**config.mk**
```make
export PLATFORM = asap7
export DESIGN_NAME = adder_arbiter
export DESIGN_NICKNAME = d
export VERILOG_FILES = /design/src/rtl/adder_arb_pkg.sv /design/src/rtl/adder_arbiter_rr_pick.sv /design/src/rtl/adder_arbiter.sv
export SDC_FILE = /design/constraint.sdc
export NUM_CORES = 1
export LEC_CHECK = 0
export ABC_CLOCK_PERIOD_IN_PS = 420
export BUFFER_PORTS_ARGS = -buffer_cell BUFx2_ASAP7_75t_R
export CAP_MARGIN = 15
export CORE_MARGIN = 0.75
export CORE_UTILIZATION = 45
export CORNER = WC
export DETAILED_ROUTE_END_ITERATION = 16
export GPL_TIMING_DRIVEN = 1
export PLACE_DENSITY = 0.85
export SKIP_CTS_REPAIR_TIMING = 1
export SLEW_MARGIN = 0
export SYNTH_ARGS = -nofsm -noshare
export SYNTH_HDL_FRONTEND = slang
export SYNTH_SLANG_ARGS = --single-unit
```
**constraint.sdc**
```tcl
# times in ps, capacitances in fF
create_clock -name clk -period 420 [get_ports clk]
set_input_delay 42 -clock clk [delete_from_list [all_inputs] [get_ports clk]]
set_output_delay 42 -clock clk [all_outputs]
set_load 1 [all_outputs]
```
**src/rtl/adder_arb_pkg.sv**
```systemverilog
// adder_arb_pkg: shared types, default sizes and helpers for the adder
// arbiter slice.
//   arb_state_t : sequencer state (IDLE -> CALC -> RESP)
//   DEF_WIDTH   : default operand/result width
//   DEF_N       : default requester count
//   rr_next()   : round-robin pointer advance with wrap to 0
package adder_arb_pkg;

    typedef enum logic [1:0] {
        IDLE = 2'd0,
        CALC = 2'd1,
        RESP = 2'd2
    } arb_state_t;

    localparam int DEF_WIDTH = 32;
    localparam int DEF_N     = 4;

    function automatic int unsigned rr_next(input int unsigned ptr, input int unsigned n);
        return (ptr + 1 >= n) ? 0 : ptr + 1;
    endfunction

endpackage

```
**src/rtl/adder_arbiter_rr_pick.sv**
```systemverilog
// rr_pick: combinational round-robin priority picker.
// Scans req starting at ptr, wrapping modulo N, and returns the first hit.
// Ports:
//   req  [N-1:0]    : request vector
//   ptr  [ID_W-1:0] : index with highest priority this cycle (always < N)
//   gnt  [N-1:0]    : one-hot grant (all zero when nothing requests)
//   idx  [ID_W-1:0] : encoded grant index (0 when nothing requests)
//   any             : at least one request present
module rr_pick #(
    parameter int N    = 4,
    parameter int ID_W = 2
) (
    input  logic [N-1:0]    req,
    input  logic [ID_W-1:0] ptr,
    output logic [N-1:0]    gnt,
    output logic [ID_W-1:0] idx,
    output logic            any
);

    logic [ID_W-1:0] pos;

    always_comb begin
        gnt = '0;
        idx = '0;
        any = 1'b0;
        pos = '0;
        for (int k = 0; k < N; k++) begin
            pos = ID_W'((int'(ptr) + k) % N);
            if (!any && req[pos]) begin
                any      = 1'b1;
                gnt[pos] = 1'b1;
                idx      = pos;
            end
        end
    end

endmodule

```
**src/rtl/adder_arbiter.sv**
```systemverilog
// adder_arbiter: round-robin sequencer sharing one external WIDTH-bit adder
// among N requesters. One op in flight: grant -> CALC (adder sees registered
// operands) -> RESP (sum held until consumed). A response handshake may grant
// the next request in the same cycle, giving one op per 2 cycles.
// Optional feature macro: ADDER_ARB_STATS_EN adds stat_grants, a saturating
// 16-bit count of completed request handshakes.
// Ports:
//   clk, rst_n            : clock, async active-low reset
//   req_valid/req_ready   : per-requester handshake (req_ready one-hot/zero)
//   req_a, req_b          : packed operands, requester i at [i*WIDTH +: WIDTH]
//   add_a, add_b, add_y   : to/from the shared adder (add_a/add_b registered)
//   rsp_valid/rsp_ready   : response handshake
//   rsp_y, rsp_id         : registered sum and owning requester index
//   stat_grants           : grant counter (ADDER_ARB_STATS_EN only)
module adder_arbiter
    import adder_arb_pkg::*;
#(
    parameter int WIDTH = DEF_WIDTH,
    parameter int N     = DEF_N,
    parameter int ID_W  = $clog2(N)
) (
    input  logic                 clk,
    input  logic                 rst_n,
    input  logic [N-1:0]         req_valid,
    output logic [N-1:0]         req_ready,
    input  logic [N*WIDTH-1:0]   req_a,
    input  logic [N*WIDTH-1:0]   req_b,
    output logic [WIDTH-1:0]     add_a,
    output logic [WIDTH-1:0]     add_b,
    input  logic [WIDTH-1:0]     add_y,
    output logic                 rsp_valid,
    input  logic                 rsp_ready,
    output logic [WIDTH-1:0]     rsp_y,
    output logic [ID_W-1:0]      rsp_id
`ifdef ADDER_ARB_STATS_EN
    ,
    output logic [15:0]          stat_grants
`endif
);

    arb_state_t state, state_nxt;

    logic [N-1:0][WIDTH-1:0] a_v, b_v;
    logic [WIDTH-1:0]        a_q, b_q;
    logic [ID_W-1:0]         rr_ptr, id_q, g_idx;
    logic [N-1:0]            g_hot;
    logic                    g_any, grant_en, take;

    assign a_v   = req_a;
    assign b_v   = req_b;
    assign add_a = a_q;
    assign add_b = b_q;

    rr_pick #(.N(N), .ID_W(ID_W)) u_pick (
        .req (req_valid),
        .ptr (rr_ptr),
        .gnt (g_hot),
        .idx (g_idx),
        .any (g_any)
    );

    // Grants are offered from IDLE, or from RESP in the cycle the response
    // is consumed (bypass). rst_n gates req_ready so nothing handshakes
    // while reset is held.
    always_comb begin
        grant_en  = rst_n && ((state == IDLE) || ((state == RESP) && rsp_ready));
        req_ready = grant_en ? g_hot : '0;
        take      = grant_en && g_any;
    end

    always_comb begin
        state_nxt = state;
        case (state)
            IDLE:    if (g_any) state_nxt = CALC;
            CALC:    state_nxt = RESP;
            RESP:    if (rsp_ready) state_nxt = g_any ? CALC : IDLE;
            default: state_nxt = IDLE;
        endcase
    end

    always_ff @(posedge clk or negedge rst_n) begin
        if (!rst_n) begin
            state     <= IDLE;
            rr_ptr    <= '0;
            a_q       <= '0;
            b_q       <= '0;
            id_q      <= '0;
            rsp_y     <= '0;
            rsp_id    <= '0;
            rsp_valid <= 1'b0;
        end else begin
            state <= state_nxt;
            if (take) begin
                a_q    <= a_v[g_idx];
                b_q    <= b_v[g_idx];
                id_q   <= g_idx;
                rr_ptr <= ID_W'(rr_next(32'(g_idx), N));
            end
            if (state == CALC) begin
                rsp_y     <= add_y;
                rsp_id    <= id_q;
                rsp_valid <= 1'b1;
            end else if ((state == RESP) && rsp_ready) begin
                rsp_valid <= 1'b0;
            end
        end
    end

`ifdef ADDER_ARB_STATS_EN
    always_ff @(posedge clk or negedge rst_n) begin
        if (!rst_n)
            stat_grants <= '0;
        else if (take && (stat_grants != 16'hFFFF))
            stat_grants <= stat_grants + 16'd1;
    end
`endif

endmodule
```
# Word-level counts from Yosys, hierarchy flattened
# Cells that the tools add are included.
# W data, S select, Z words.
[totals]
regBits = 105
latch_bits = 0
ram_bits = 0
rom_bits = 0
in_bits = 295
out_inout_bits = 103
elab_cells = 86
mem_count = 0
[op_classes]
n_addsub = 4
n_mul = 0
div_mod_pow = 0
magnitude_cmp = 10
eq_ne = 4
shifts = 0
n_mux = 40
bitwise = 3
reduce_logical = 17
[op_table]
columns = ["cell", "count"]
rows = [
  ["$bmux W32 S2", 2],
  ["$mux W32", 2],
  ["$mux W4", 5],
  ["$lt A2 B3 Y1 const B", 5],
  ["$mux W1", 15],
  ["$mux W2", 7],
  ["$or A4 B4 Y4", 3],
  ["$logic_and A1 B1 Y1", 10],
  ["$bmux W1 S2", 4],
  ["$demux W1 S2", 4],
  ["$ge A2 B1 Y1 const B", 4],
  ["$pmux W2 S3", 1],
  ["$add A2 B2 Y2 const B", 2],
  ["$ne A2 B2 Y1 const B", 2],
  ["$add A2 B1 Y3 const B", 1],
  ["$ge A3 B3 Y1 const B", 1],
  ["$logic_not A1 Y1", 3],
  ["$add A2 B1 Y2 const B", 1],
  ["$eq A2 B1 Y1 const B", 1],
  ["$eq A2 B2 Y1 const B", 1],
  ["$logic_not A2 Y1", 1],
  ["$reduce_and A2 Y1", 1],
  ["$reduce_bool A2 Y1", 1],
  ["$logic_or A1 B1 Y1", 1],
]

# Depth between registers and ports, before layout
# Gate-level depths: netlist of run 1.
[depth]
depth_word = 15
ltp_mapped = 8
mapped_depth_nobuf = 5

# Hierarchy
# Synthesis of run 1 repeated with hierarchy kept, for this count alone.
[hier_totals]
cells_unflattened = 795
area_unflattened_um2 = 124.601
[by_module_without_submodules]
columns = ["module", "instances", "cells_per_inst", "area_per_inst_um2", "seq_area_each_um2"]
rows = [
  ["adder_arbiter", 1, 759, 120.650, 39.803],
  ["rr_pick", 1, 36, 3.951, 0.000],
]

# Least setup slack after synthesis of run 1
# OpenSTA, ideal clock, no wires.
[synth_path]
path_kind = "register -> register"
start = "reg state[0]"
end = "reg a_q[22], in the netlist add_a[22]"
setup_time_ps = 34.9
arrival_ps = 434.3
required_ps = 385.1
setup_slack_ps = -49.2
path_stages_with_launch = 9
n_path_buf = 3
synth_period_minus_slack_ps = 469.2
path_cell_list = "DFFASRHQNx1 -> OA211x2 -> BUFx2 -> NAND2x2 -> AO31x2 -> BUFx12f -> BUFx12f -> OA31x2 -> OA31x2"
[synth_between]
elab_chain_len = 5
word_cells_on_any_way = 6
cone_classes = "eq/ne: 1; reduce/logical: 5"
[synth_lines]
columns = ["item", "line_no", "source"]
rows = [
  ["start: declaration", "adder_arbiter.sv:41", "arb_state_t state, state_nxt;"],
  ["start signal: assignment", "adder_arbiter.sv:92", "state <= state_nxt;"],
  ["$eq A2 B2 Y1", "adder_arbiter.sv:66", "grant_en = rst_n && ((state == IDLE) || ((state == RESP) && rsp_ready));"],
  ["$logic_and A1 B1 Y1", "adder_arbiter.sv:66", ""],
  ["$logic_or A1 B1 Y1 (*)", "adder_arbiter.sv:66", ""],
  ["$logic_and A1 B1 Y1 (*)", "adder_arbiter.sv:66", ""],
  ["$logic_and A1 B1 Y1 (*)", "adder_arbiter.sv:68", "take = grant_en && g_any;"],
  ["end signal: assignment", "adder_arbiter.sv:94", "a_q <= a_v[g_idx];"],
  ["end: declaration", "adder_arbiter.sv:44", "logic [WIDTH-1:0] a_q, b_q;"],
]
# Every way passes the cells marked *; elsewhere a longest branch is shown, timed or not.
# A chain may end at the register's enable or synchronous reset.

# Final worst setup path of run 1
[layout_path]
start = "reg rr_ptr[1]"
end = "out req_ready[3]"
[layout_between]
elab_chain_len = 13
word_cells_on_any_way = 48
cone_classes = "add/sub: 3; order compare: 8; mux: 24; bitwise: 3; reduce/logical: 10"
[layout_lines]
columns = ["item", "line_no", "source"]
rows = [
  ["start: declaration", "adder_arbiter.sv:45", "logic [ID_W-1:0] rr_ptr, id_q, g_idx;"],
  ["start signal: assignment", "adder_arbiter.sv:97", "rr_ptr <= ID_W'(rr_next(32'(g_idx), N));"],
  ["branches (longest 11 deep; another with $lt A2 B3 Y1)", "n/a", ""],
  ["$mux W4 (*)", "adder_arbiter_rr_pick.sv:29", "if (!any && req[pos]) begin"],
  ["$mux W4 (*)", "adder_arbiter.sv:67", "req_ready = grant_en ? g_hot : '0;"],
  ["end: declaration", "adder_arbiter.sv:25", "output logic [N-1:0] req_ready,"],
]
# Every way passes the cells marked *. The select of a mux whose other input is x is not followed.

==> results of run 1 <==
[metal layers]
metal | part of all wire | vias to the layer above | GRT usage
M5 | 0.074 | 0 | 0.0582
M3 | 0.50 | 1545 | 0.261
M4 | 0.15 | 373 | 0.0466
M7 | 0 | - | 0
M6 | 0 | 0 | 0
M2 | 0.28 | 7787 | 0.285
M1 | - | 5303 | -
[worst register-to-register path, stage delays in order (launching register included)]
cell and delay [ps]:
DFFASRHQNx1 104, BUFx6f 42, BUFx3 34, OR4x1 64
AND3x2 34, BUFx2 31, NAND2x1 45, BUFx10 59
OA31x2 81
[Yosys cell counts (all sizes together)]
master     instances  area share
TIEHI              1     0.00028
OR4                2      0.0014
AND2             196        0.11
OAI21              2      0.0015
AO221             64       0.060
NOR3               1      0.0010
AND3               6      0.0034
AOI21              2      0.0015
OA31             192        0.27
BUF              136       0.073
OR3                1     0.00056
AOI211             2      0.0023
AO211              1      0.0015
OA22               1     0.00094
AO21             102       0.058
OA21               6      0.0039
OA211            130       0.098
NOR2              35       0.020
AO31               1      0.0015
XNOR2              1      0.0010
DFFASRHQN        105        0.26
NAND2              4      0.0026
OAI22              1     0.00094
INV              105       0.030
[cell families (layout without fill, tap and decap cells)]
group | count (synthesis) | in the layout | share of synthesized area
AND/OR/NAND/NOR | 245 | 245 | 0.140
AO/OA/AOI/OAI | 504 | 504 | 0.500
buffers and inverters | 241 | 834 | 0.103
XOR/XNOR | 1 | 1 | 0.00103
flip-flops | 105 | 105 | 0.257
other | 1 | 105 | 0.000282
[layout by cell type (no fill, tap or decap), drive strengths merged]
cell type  instances
XNOR2              1
AND3               6
OR4                2
DFFASRHQN        105
AO211              1
AO221             64
NOR3               1
OA22               1
BUF              722
AO31               1
NOR2              35
AND2             196
OA21               6
AOI211             2
INV              109
NAND2              4
TIEHI            105
CKINVDC            3
OAI22              1
AO21             102
OAI21              2
OA211            130
OR3                1
AOI21              2
OA31             192
[power groups by stage]
stage	clock network [uW]	logic, uW	registers, uW
2_1_floorplan	0	1000	468
3_3_place_gp	0	1260	471
3_5_place_dp	0	1270	473
4_1_cts	150	1280	466
5_1_grt	157	1440	475
6_report	151	1390	470
[worst min-delay path by stage]
stage,start,endpoint,cells past startpoint
2_1_floorplan,rst_n,add_a[0],0
3_3_place_gp,add_y[30],rsp_y[30],2
3_5_place_dp,add_y[5],rsp_y[5],2
4_1_cts,add_y[5],rsp_y[5],2
5_1_grt,add_y[18],rsp_y[18],4
6_report,add_y[18],rsp_y[18],4
[flip-flops by register name, summed over array words and instances (netlist names)]
register and flops:
add_a 32, add_b 32, rsp_y 32, id_q 2, rr_ptr 2, rsp_id 2
state 2, rsp_valid 1
[cell type report]
class | count | share of cell area
multi-input combinational | 750 | 0.473
clock buffer | 9 | 0.00436
tie | 105 | 0.0218
clock inverter | 7 | 0.00733
tap | 136 | 0.0188
timing repair buffer | 713 | 0.264
inverter | 105 | 0.0225
sequential | 105 | 0.189
[through the flow]
step	area, um2	cells	util
floorplan	160	1201	-
global placement	189	1669	0.556
detailed placement	189	1669	0.556
CTS	192	1685	0.563
global route	211	1930	0.620
finish	211	1930	0.620
==> summary.md, run 1 <==
| Metric | Value |
|---|---|
| GPL Wtd Cong | roughly 0.6 |
| Ys Warns | 1 |
| Critical Path End | req_ready[3] |
| Total clock sinks | between 100 and 150 |
| Residual DRC | 0 |
| Critical Path Start | rr_ptr[1] |
| Clk root buf | BUFx4 |
| Avg Cell Area, Syn | ~0.14 um2 |
| Final Slew Violations | 0 |
| Post-layout net count | between 2000 and 2500 |
| Height of the die | about 20 um |
| Total number of vias | about 15000 |
| Maximum clock path buffer count | 2 |
| Worst setup margin | -101 ps |
| Power Internal | approximately 1200 uW |
| First-pass GRT wire length | 6780 um |
| Multi-input combinational cell area | around 100 um2 |
| Mapped Area | between 150 and 200 um2 |
| Initial Utilization | 0.456 |
| Critical R2R Capture | add_a[12] |
| DIE WIDTH | approximately 20 um |
| Cells along the critical path | BUFx6f > AND2x4 > OA21x2 > AOI211x1 > BUFx6f > AND3x1 > BUFx3 |
| Post-synthesis instance total | 1097 |
| Switching power | 798 uW |
| WP buf/inv | 3 |
| Total grt overflow | 0 |
| Seq cells post-synth | ~110 |
| First DRT Iteration DRCs | approximately 440 |
| Critical path type | reg2out |
| Area growth syn-to-layout | 35.9% |
| M2 WL | around 1500 um |
| Share of cells above drive strength 1 | 0.706 |
| CTS tree | done |
| Pre-antenna DRT Iters | 4 |
| Register Area | 39.8 um2 |
| Min Tclk post-route | approximately 520 ps |
| Clock network fraction of design power | 0.075 |
| Die ar. | roughly 400 um2 |
| HP Class | in2reg |
| R2R depth | 8 |
| CP peak stage delay | 104 ps |
| Io pins | between 300 and 400 |
| PwrDens | roughly 9500 nW/um2 |
| Unrepaired setup endpoints after global routing | true |
| Worst relative slew slack | 0.298 |
| Vias in the first global route | 12500 |
| Max-Cap Viols | 0 |
| Cell at the slowest stage of the critical path | DFFASRHQNx1 |
| DPL Wire Length | about 3400 um |
| Failing checks | setup timing |
| Skew final | 9.27 ps |
| Worst Tran Pin Value | between 200 and 250 ps |
| Clock Pin Slew Worst Setup and Hold Paths | around 63 ps |
| Worst path top cell family by delay | buffers and inverters |
| CP max FO | 8 |
| Switch share | 0.396 |
| Fmax | between 1.5 and 2 GHz |
| Critical path depth | 7 |
| Cell mode on critical path | BUFx6f |
| H-tree Lvls | 3 |
| Leak | 2.15 uW |
| Worst hold slack | approximately 5.7 ps |
| CP startpoint kind | flip-flop |
| Seq pwr share | 0.233 |
| M3 WL post-DR | 2600 um |
| Core area | roughly 340 um2 |
| Yosys cell types | 29 |
| Final setup vio count | 70 |
| Fill count | 1400 |
| Worst EP arrival | roughly 480 ps |
| Latest clock arrival within the worst-skew pair | around 110 ps |
| Routed len/inst | about 2.7 um |
| Fin Setup TNS | -5568 ps |
| # rows | 68 |
| Combinational group share of total power | 0.692 |
| Status | finished, violations left |
| Reg2reg setup slack | -101 ps |
| TritonCTS Buffers | 9 |
| DRT antenna net count | 0 |
| Critical Path End Type | primary output |
| Vias/cell | ~8 |
| Period utilization | 1.24 |
| Worst R2R Start | rr_ptr[1] |
| Setup WS pre-CTS | -34.3 ps |
| IO Port Bufs | 397 |
| Total routed wirelength | 5240 um |
| Hold Fails Final Rpt | 0 |
| Total Power | approximately 2000 uW |
| Gr usage total | 0.133 |
| DR WL M4 | 776 um |
| Critical Path RT | roughly 380 ps |
| Largest net degree at the start of global routing | 69 |
| Register area share after synthesis | 0.257 |
| Inserted Diodes | 0 |
| Worst VDD drop | roughly 4.1 mV |
Power figures use the tool's default switching activity.
==> inputs of run 2 (changes only) <==
--- a/config.mk
+++ b/config.mk
@@ -11,9 +11,10 @@
 export CORE_MARGIN = 0.75
 export CORE_UTILIZATION = 45
 export CORNER = WC
+export CTS_CLUSTER_SIZE = 28
 export DETAILED_ROUTE_END_ITERATION = 16
 export GPL_TIMING_DRIVEN = 1
-export PLACE_DENSITY = 0.85
+export PLACE_DENSITY = 0.74
 export SKIP_CTS_REPAIR_TIMING = 1
 export SLEW_MARGIN = 0
 export SYNTH_ARGS = -nofsm -noshare
==> summary.md, run 2 (same netlist as run 1, synthesis figures left out) <==
| Metric | Value |
|---|---|
| H-tree Lvls | 3 |
| Failing checks | setup timing |
| Core area | around 340 um2 |
| Worst relative slew slack | 0.279 |
| Latest clock arrival within the worst-skew pair | 109 ps |
| PwrDens | between 9000 and 10000 nW/um2 |
| Fmax | roughly 1.9 GHz |
| Routed len/inst | 2.58 um |
| Cells along the critical path | BUFx3 > INVx2 > AND3x4 > AO211x2 > BUFx6f > AND3x1 > BUFx2 |
| Clock network fraction of design power | 0.075 |
| CP peak stage delay | between 100 and 150 ps |
| Die ar. | around 400 um2 |
| Total clock sinks | between 100 and 150 |
| Unrepaired setup endpoints after global routing | true |
| Final setup vio count | 71 |
| Worst setup margin | -108 ps |
| GPL Wtd Cong | approximately 0.60 |
| Worst VDD drop | between 4 and 5 mV |
| Skew final | around 12 ps |
| IO Port Bufs | roughly 400 |
| Clk root buf | BUFx4 |
| Switching power | 786 uW |
| Period utilization | 1.26 |
| Initial Utilization | 0.456 |
| Share of cells above drive strength 1 | 0.710 |
| TritonCTS Buffers | 9 |
| First DRT Iteration DRCs | around 380 |
| Cell Area, Placed | ~190 um2 |
| Area growth syn-to-layout | 37.7% |
| Maximum clock path buffer count | 2 |
| DR WL M4 | 701 um |
| Combinational group share of total power | 0.695 |
| Critical Path End Type | primary output |
| Gr usage total | 0.133 |
| CTS tree | done |
| Leak | roughly 2.2 uW |
| Fin area | approximately 210 um2 |
| Most frequent cells in the layout | BUFx2, AND2x2, OA31x2 |
| HP Class | in2reg |
| Residual DRC | 0 |
| Vias/cell | approximately 7.6 |
| Fill count | roughly 1600 |
| WP buf/inv | 4 |
| Pre-antenna DRT Iters | 5 |
| Min Tclk post-route | approximately 530 ps |
| Total routed wirelength | 5040 um |
| Seq pwr share | 0.230 |
| Worst path top cell family by delay | buffers and inverters |
| Power Internal | 1250 uW |
| CP startpoint kind | flip-flop |
| Largest net degree at the start of global routing | 61 |
| Total number of vias | approximately 15000 |
| Height of the die | roughly 20 um |
| Inserted Diodes | 0 |
| Reg2reg setup slack | -98 ps |
| CP max FO | 6 |
| M2 WL | between 1500 and 2000 um |
| First-pass GRT wire length | between 6000 and 7000 um |
| Hold Fails Final Rpt | 0 |
| Status | finished, violations left |
| Max-Cap Viols | 0 |
| # rows | 68 |
| M3 WL post-DR | between 2000 and 2500 um |
| DIE WIDTH | approximately 20 um |
| Critical path type | reg2out |
| Commonest non-fill, non-tap cell in the layout | BUFx2 |
| Post-layout net count | around 2100 |
| Clock Pin Slew Worst Setup and Hold Paths | between 60 and 70 ps |
| DRT antenna net count | 0 |
| Switch share | 0.386 |
| Vias in the first global route | 12600 |
| Cell at the slowest stage of the critical path | DFFASRHQNx1 |
| Final Slew Violations | 0 |
| Critical Path RT | about 380 ps |
| Worst EP arrival | 486 ps |
| Fin Setup TNS | -5515 ps |
| Worst Tran Pin Value | 231 ps |
| DPL Wire Length | 3410 um |
| Total grt overflow | 0 |
| Io pins | 398 |
## run 2: cell types whose count changed in the layout (fill, tap and decap cells not counted), sizes merged
cell	delta
BUF	+26
## run 2: metal layers
metal	vias to the layer above	global-route usage
M1	5355	-
M2	7800	0.292
M3	1349	0.254
M4	340	0.0395
M5	14	0.0707
M6	6	0
M7	-	0
## run 2: worst register-to-register path: stages (launching register included)
cell and delay (ps):
DFFASRHQNx1 118, BUFx6f 43, OR4x1 65, AND3x2 39
BUFx2 32, NAND2x1 51, BUFx6f 52, BUFx6f 41
OA31x2 47
## run 2: path summary, 6_finish.rpt
| path | depth (start not counted) | to | start |
|---|---|---|---|
| min reg2reg | 1 | id_q[1] | id_q[1] |
| min in group asynchronous | 4 | state[0] | rst_n |
| max in group asynchronous | 5 | add_a[4] | rst_n |
| min | 4 | rsp_y[15] | add_y[15] |
| max reg2reg | 8 | add_a[1] | rr_ptr[1] |
| max | 7 | req_ready[2] | rr_ptr[1] |
## run 2: final cells by class
cell class	count	area [um2]	share of cell area
tie cells	105	4.59	0.0215
multi-input cells	750	99.7	0.466
inverters	105	4.71	0.0220
clock buffers	9	0.919	0.00430
repair buffers	739	58.4	0.273
flip-flops and latches	105	39.8	0.186
clock inverters	7	1.68	0.00785
well taps	136	3.97	0.0186
## run 2: power groups by stage
stage | combinational (uW) | sequential [uW] | clock, uW
floorplan | 1000 | 468 | 0
global placement | 1270 | 472 | 0
detailed placement | 1280 | 473 | 0
CTS | 1290 | 465 | 154
global route | 1470 | 474 | 161
finish | 1410 | 467 | 153
## run 2: per-stage QoR
stage          hold WS, ps  cells  worst slack (ps)  total power (uW)  utilization
2_1_floorplan         13.8   1201             -30.5              1470            -
3_3_place_gp          78.2   1686             -34.5              1740        0.560
3_5_place_dp          78.4   1686             -38.6              1760        0.560
4_1_cts              -53.5   1702              -171              1910        0.568
5_1_grt               1.44   1956              -125              2110        0.628
6_report              10.3   1956              -108              2030        0.628
==> inputs of run 3 (changes only) <==
--- a/config.mk
+++ b/config.mk
@@ -8,15 +8,17 @@
 export ABC_CLOCK_PERIOD_IN_PS = 420
 export BUFFER_PORTS_ARGS = -buffer_cell BUFx2_ASAP7_75t_R
 export CAP_MARGIN = 15
-export CORE_MARGIN = 0.75
+export CORE_MARGIN = 2
 export CORE_UTILIZATION = 45
 export CORNER = WC
 export CTS_CLUSTER_SIZE = 28
 export DETAILED_ROUTE_END_ITERATION = 16
 export GPL_TIMING_DRIVEN = 1
-export PLACE_DENSITY = 0.74
+export PLACE_DENSITY = 0.78
 export SKIP_CTS_REPAIR_TIMING = 1
 export SLEW_MARGIN = 0
 export SYNTH_ARGS = -nofsm -noshare
 export SYNTH_HDL_FRONTEND = slang
+export SYNTH_HIERARCHICAL = 1
+export SYNTH_MINIMUM_KEEP_SIZE = 0
 export SYNTH_SLANG_ARGS = --single-unit
==> summary.md, run 3 <==
| Metric | Value |
|---|---|
| Total number of vias | between 10000 and 15000 |
| Seq cells post-synth | ~110 |
| WP buf/inv | 3 |
| Total routed wirelength | between 4000 and 5000 um |
| FFs w/ async S/R, synth | 1.00 |
| Total clock sinks | between 100 and 150 |
| Avg Cell Area, Syn | about 0.16 um2 |
| Post-synthesis compound-gate area fraction | 0.460 |
| H-tree Lvls | 3 |
| Switch share | 0.378 |
| IO Port Bufs | about 400 |
| Critical Path End Type | flip-flop |
| Register area share after synthesis | 0.319 |
| DRT antenna net count | 0 |
| Pre-antenna DRT Iters | 4 |
| Total grt overflow | 0 |
| Min Tclk post-route | about 490 ps |
| Worst VDD drop | between 5 and 6 mV |
| Final Slew Violations | 0 |
| Latest clock arrival within the worst-skew pair | slightly below 100 ps |
| Vias/cell | between 6 and 7 |
| Seq pwr share | 0.238 |
| GPL Wtd Cong | slightly below 0.6 |
| Io pins | approximately 400 |
| Routed len/inst | about 2.6 um |
| Inserted Diodes | 0 |
| PwrDens | roughly 10000 nW/um2 |
| Simple-gate share of the synthesized area | 0.128 |
| Height of the die | 20.6 um |
| Critical Path RT | 491 ps |
| Largest family of logic cells by synthesized area | compound AO/OA/AOI/OAI gates |
| Unrepaired setup endpoints after global routing | true |
| Synth top cells by count | AND2x2, AO211x2, INVx1 |
| Clock network fraction of design power | 0.076 |
| Status | finished, violations left |
| Worst Tran Pin Value | between 200 and 300 ps |
| Switching power | roughly 700 uW |
| Critical path type | reg2reg |
| Initial Utilization | 0.456 |
| Power Internal | about 1100 uW |
| Mapped Area | about 120 um2 |
| Final setup vio count | 72 |
| Worst setup margin | -69.1 ps |
| Combinational group share of total power | 0.685 |
| DPL Wire Length | around 3000 um |
| First-pass GRT wire length | between 5000 and 6000 um |
| # rows | roughly 60 |
| TritonCTS Buffers | 9 |
| Top post-synthesis cells by area | DFFASRHQNx1, AO211x2, AO31x2 |
| Core area | approximately 270 um2 |
| Most frequent cells in the layout | BUFx2, AND2x2, AO211x2 |
| Clk root buf | BUFx4 |
| Hold Fails Final Rpt | 0 |
| Xor/xnor share of the synthesized area | 0.00129 |
| Area growth syn-to-layout | 45.4% |
| Max-Cap Viols | 0 |
| CTS tree | done |
| Clock Pin Slew Worst Setup and Hold Paths | 44 ps |
| Post-synthesis instance total | a little under 800 |
| First DRT Iteration DRCs | 239 |
| Adder-cell area share of the yosys netlist | 0 |
| Cells along the critical path | INVx3 > AO21x1 > AO21x1 > AOI22x1 > BUFx10 > BUFx12f > AND2x2 > AO211x2 > AO31x2 |
| Cell mode on critical path | AO21x1 |
| Setup WS pre-CTS | -52.9 ps |
| CP startpoint kind | flip-flop |
| Share of cells above drive strength 1 | 0.721 |
| Ys Warns | 33 |
| Failing checks | setup timing |
| Commonest non-fill, non-tap cell in the layout | BUFx2 |
| Most numerous cell in the Yosys netlist | AND2x2 |
| Worst relative slew slack | 0.204 |
| Yosys top cell area share | 0.319 |
| CP peak stage delay | between 100 and 150 ps |
| Cell Area, Placed | around 160 um2 |
| Post-layout net count | about 1800 |
| Worst hold slack | roughly 5.6 ps |
| Fin area | about 180 um2 |
| Post-synth top area cell | DFFASRHQNx1 |
| Maximum clock path buffer count | 2 |
| DIE WIDTH | ~21 um |
| Gr usage total | 0.102 |
| Leak | 1.84 uW |
| Synth Flop Type | DFFASRHQNx1 |
| Worst path top cell family by delay | compound AO/OA/AOI/OAI gates |
| Skew final | 7.17 ps |
| HP Class | in2reg |
| Fmax | between 2 and 2.5 GHz |
| CP max FO | 25 |
| Worst EP arrival | 560 ps |
| Yosys cell types | 27 |
| Cell at the slowest stage of the critical path | DFFASRHQNx1 |
| Die ar. | 426 um2 |
| Period utilization | 1.16 |
| Residual DRC | 0 |
| Vias in the first global route | 9377 |
| Largest net degree at the start of global routing | 64 |
[run 3: changes by cell type after synthesis, moves of 32 or more]
| cell | previous run | this run |
|---|---|---|
| OA31x2 | 192 | 0 |
| AO211x2 | 1 | 128 |
| OA211x2 | 130 | 4 |
| AO221x1 | 64 | 0 |
| OA21x2 | 6 | 70 |
| AO31x2 | 1 | 64 |
| AO21x1 | 102 | 40 |
| AND2x2 | 195 | 134 |
| BUFx2 | 124 | 69 |
| NOR2x1 | 35 | 3 |
[run 3: area by class of cell]
type / count / area, um2
well taps: 122 / 3.56
clock buffers: 13 / 1.68
flip-flops and latches: 105 / 39.8
repair inverters: 1 / 0.219
fillers: 1137 / 91.9
tie cells: 105 / 4.59
clock inverters: 3 / 0.233
multi-input cells: 499 / 73.5
repair buffers: 637 / 52.4
inverters: 110 / 5.13
[run 3: worst paths after layout]
path	from	to	slack [ps]	cells past startpoint
max	rr_ptr[1]	add_b[12]	-69	9
min	req_b[58]	add_b[26]	6	3
max reg2reg	rr_ptr[1]	add_b[12]	-69	9
min reg2reg	id_q[0]	id_q[0]	85	1
max in group asynchronous	rst_n	add_b[28]	286	4
min in group asynchronous	rst_n	rsp_y[20]	12	4
[run 3: routing by layer]
layer	vias to the layer above	wire, um	global-route usage
M7	-	0	0
M6	0	0	0
M5	0	377	0.0679
M4	234	643	0.0712
M3	893	1900	0.172
M2	5648	1300	0.199
M1	3996	-	-
[run 3: power groups by stage]
stage	logic (uW)	clock network, uW	registers (uW)
floorplan	887	0	436
global route	1300	146	438
CTS	1120	139	433
detailed placement	1120	0	440
global placement	1110	0	438
finish	1250	139	433
[run 3: stage by stage]
step | cells | total power, uW | TNS (ps) | utilization
after floorplan | 899 | 1320 | -1732 | -
after global placement | 1395 | 1540 | -2606 | 0.592
after detailed placement | 1395 | 1560 | -3009 | 0.592
after CTS | 1411 | 1700 | -3595 | 0.599
after global routing | 1595 | 1880 | -5036 | 0.663
final | 1595 | 1820 | -4065 | 0.663
[run 3: kinds of logic after synthesis]
logic type / after synthesis
AOI/OAI and AO/OA: 317
and+or+nand+nor: 181
xor gates and xnor gates: 1
DFF: 105
buffers and inverters: 190
other: 1
[run 3: worst min-delay path, cell delays in order]
cell and delay (ps):
BUFx2 25, AO211x2 36, AO31x2 29
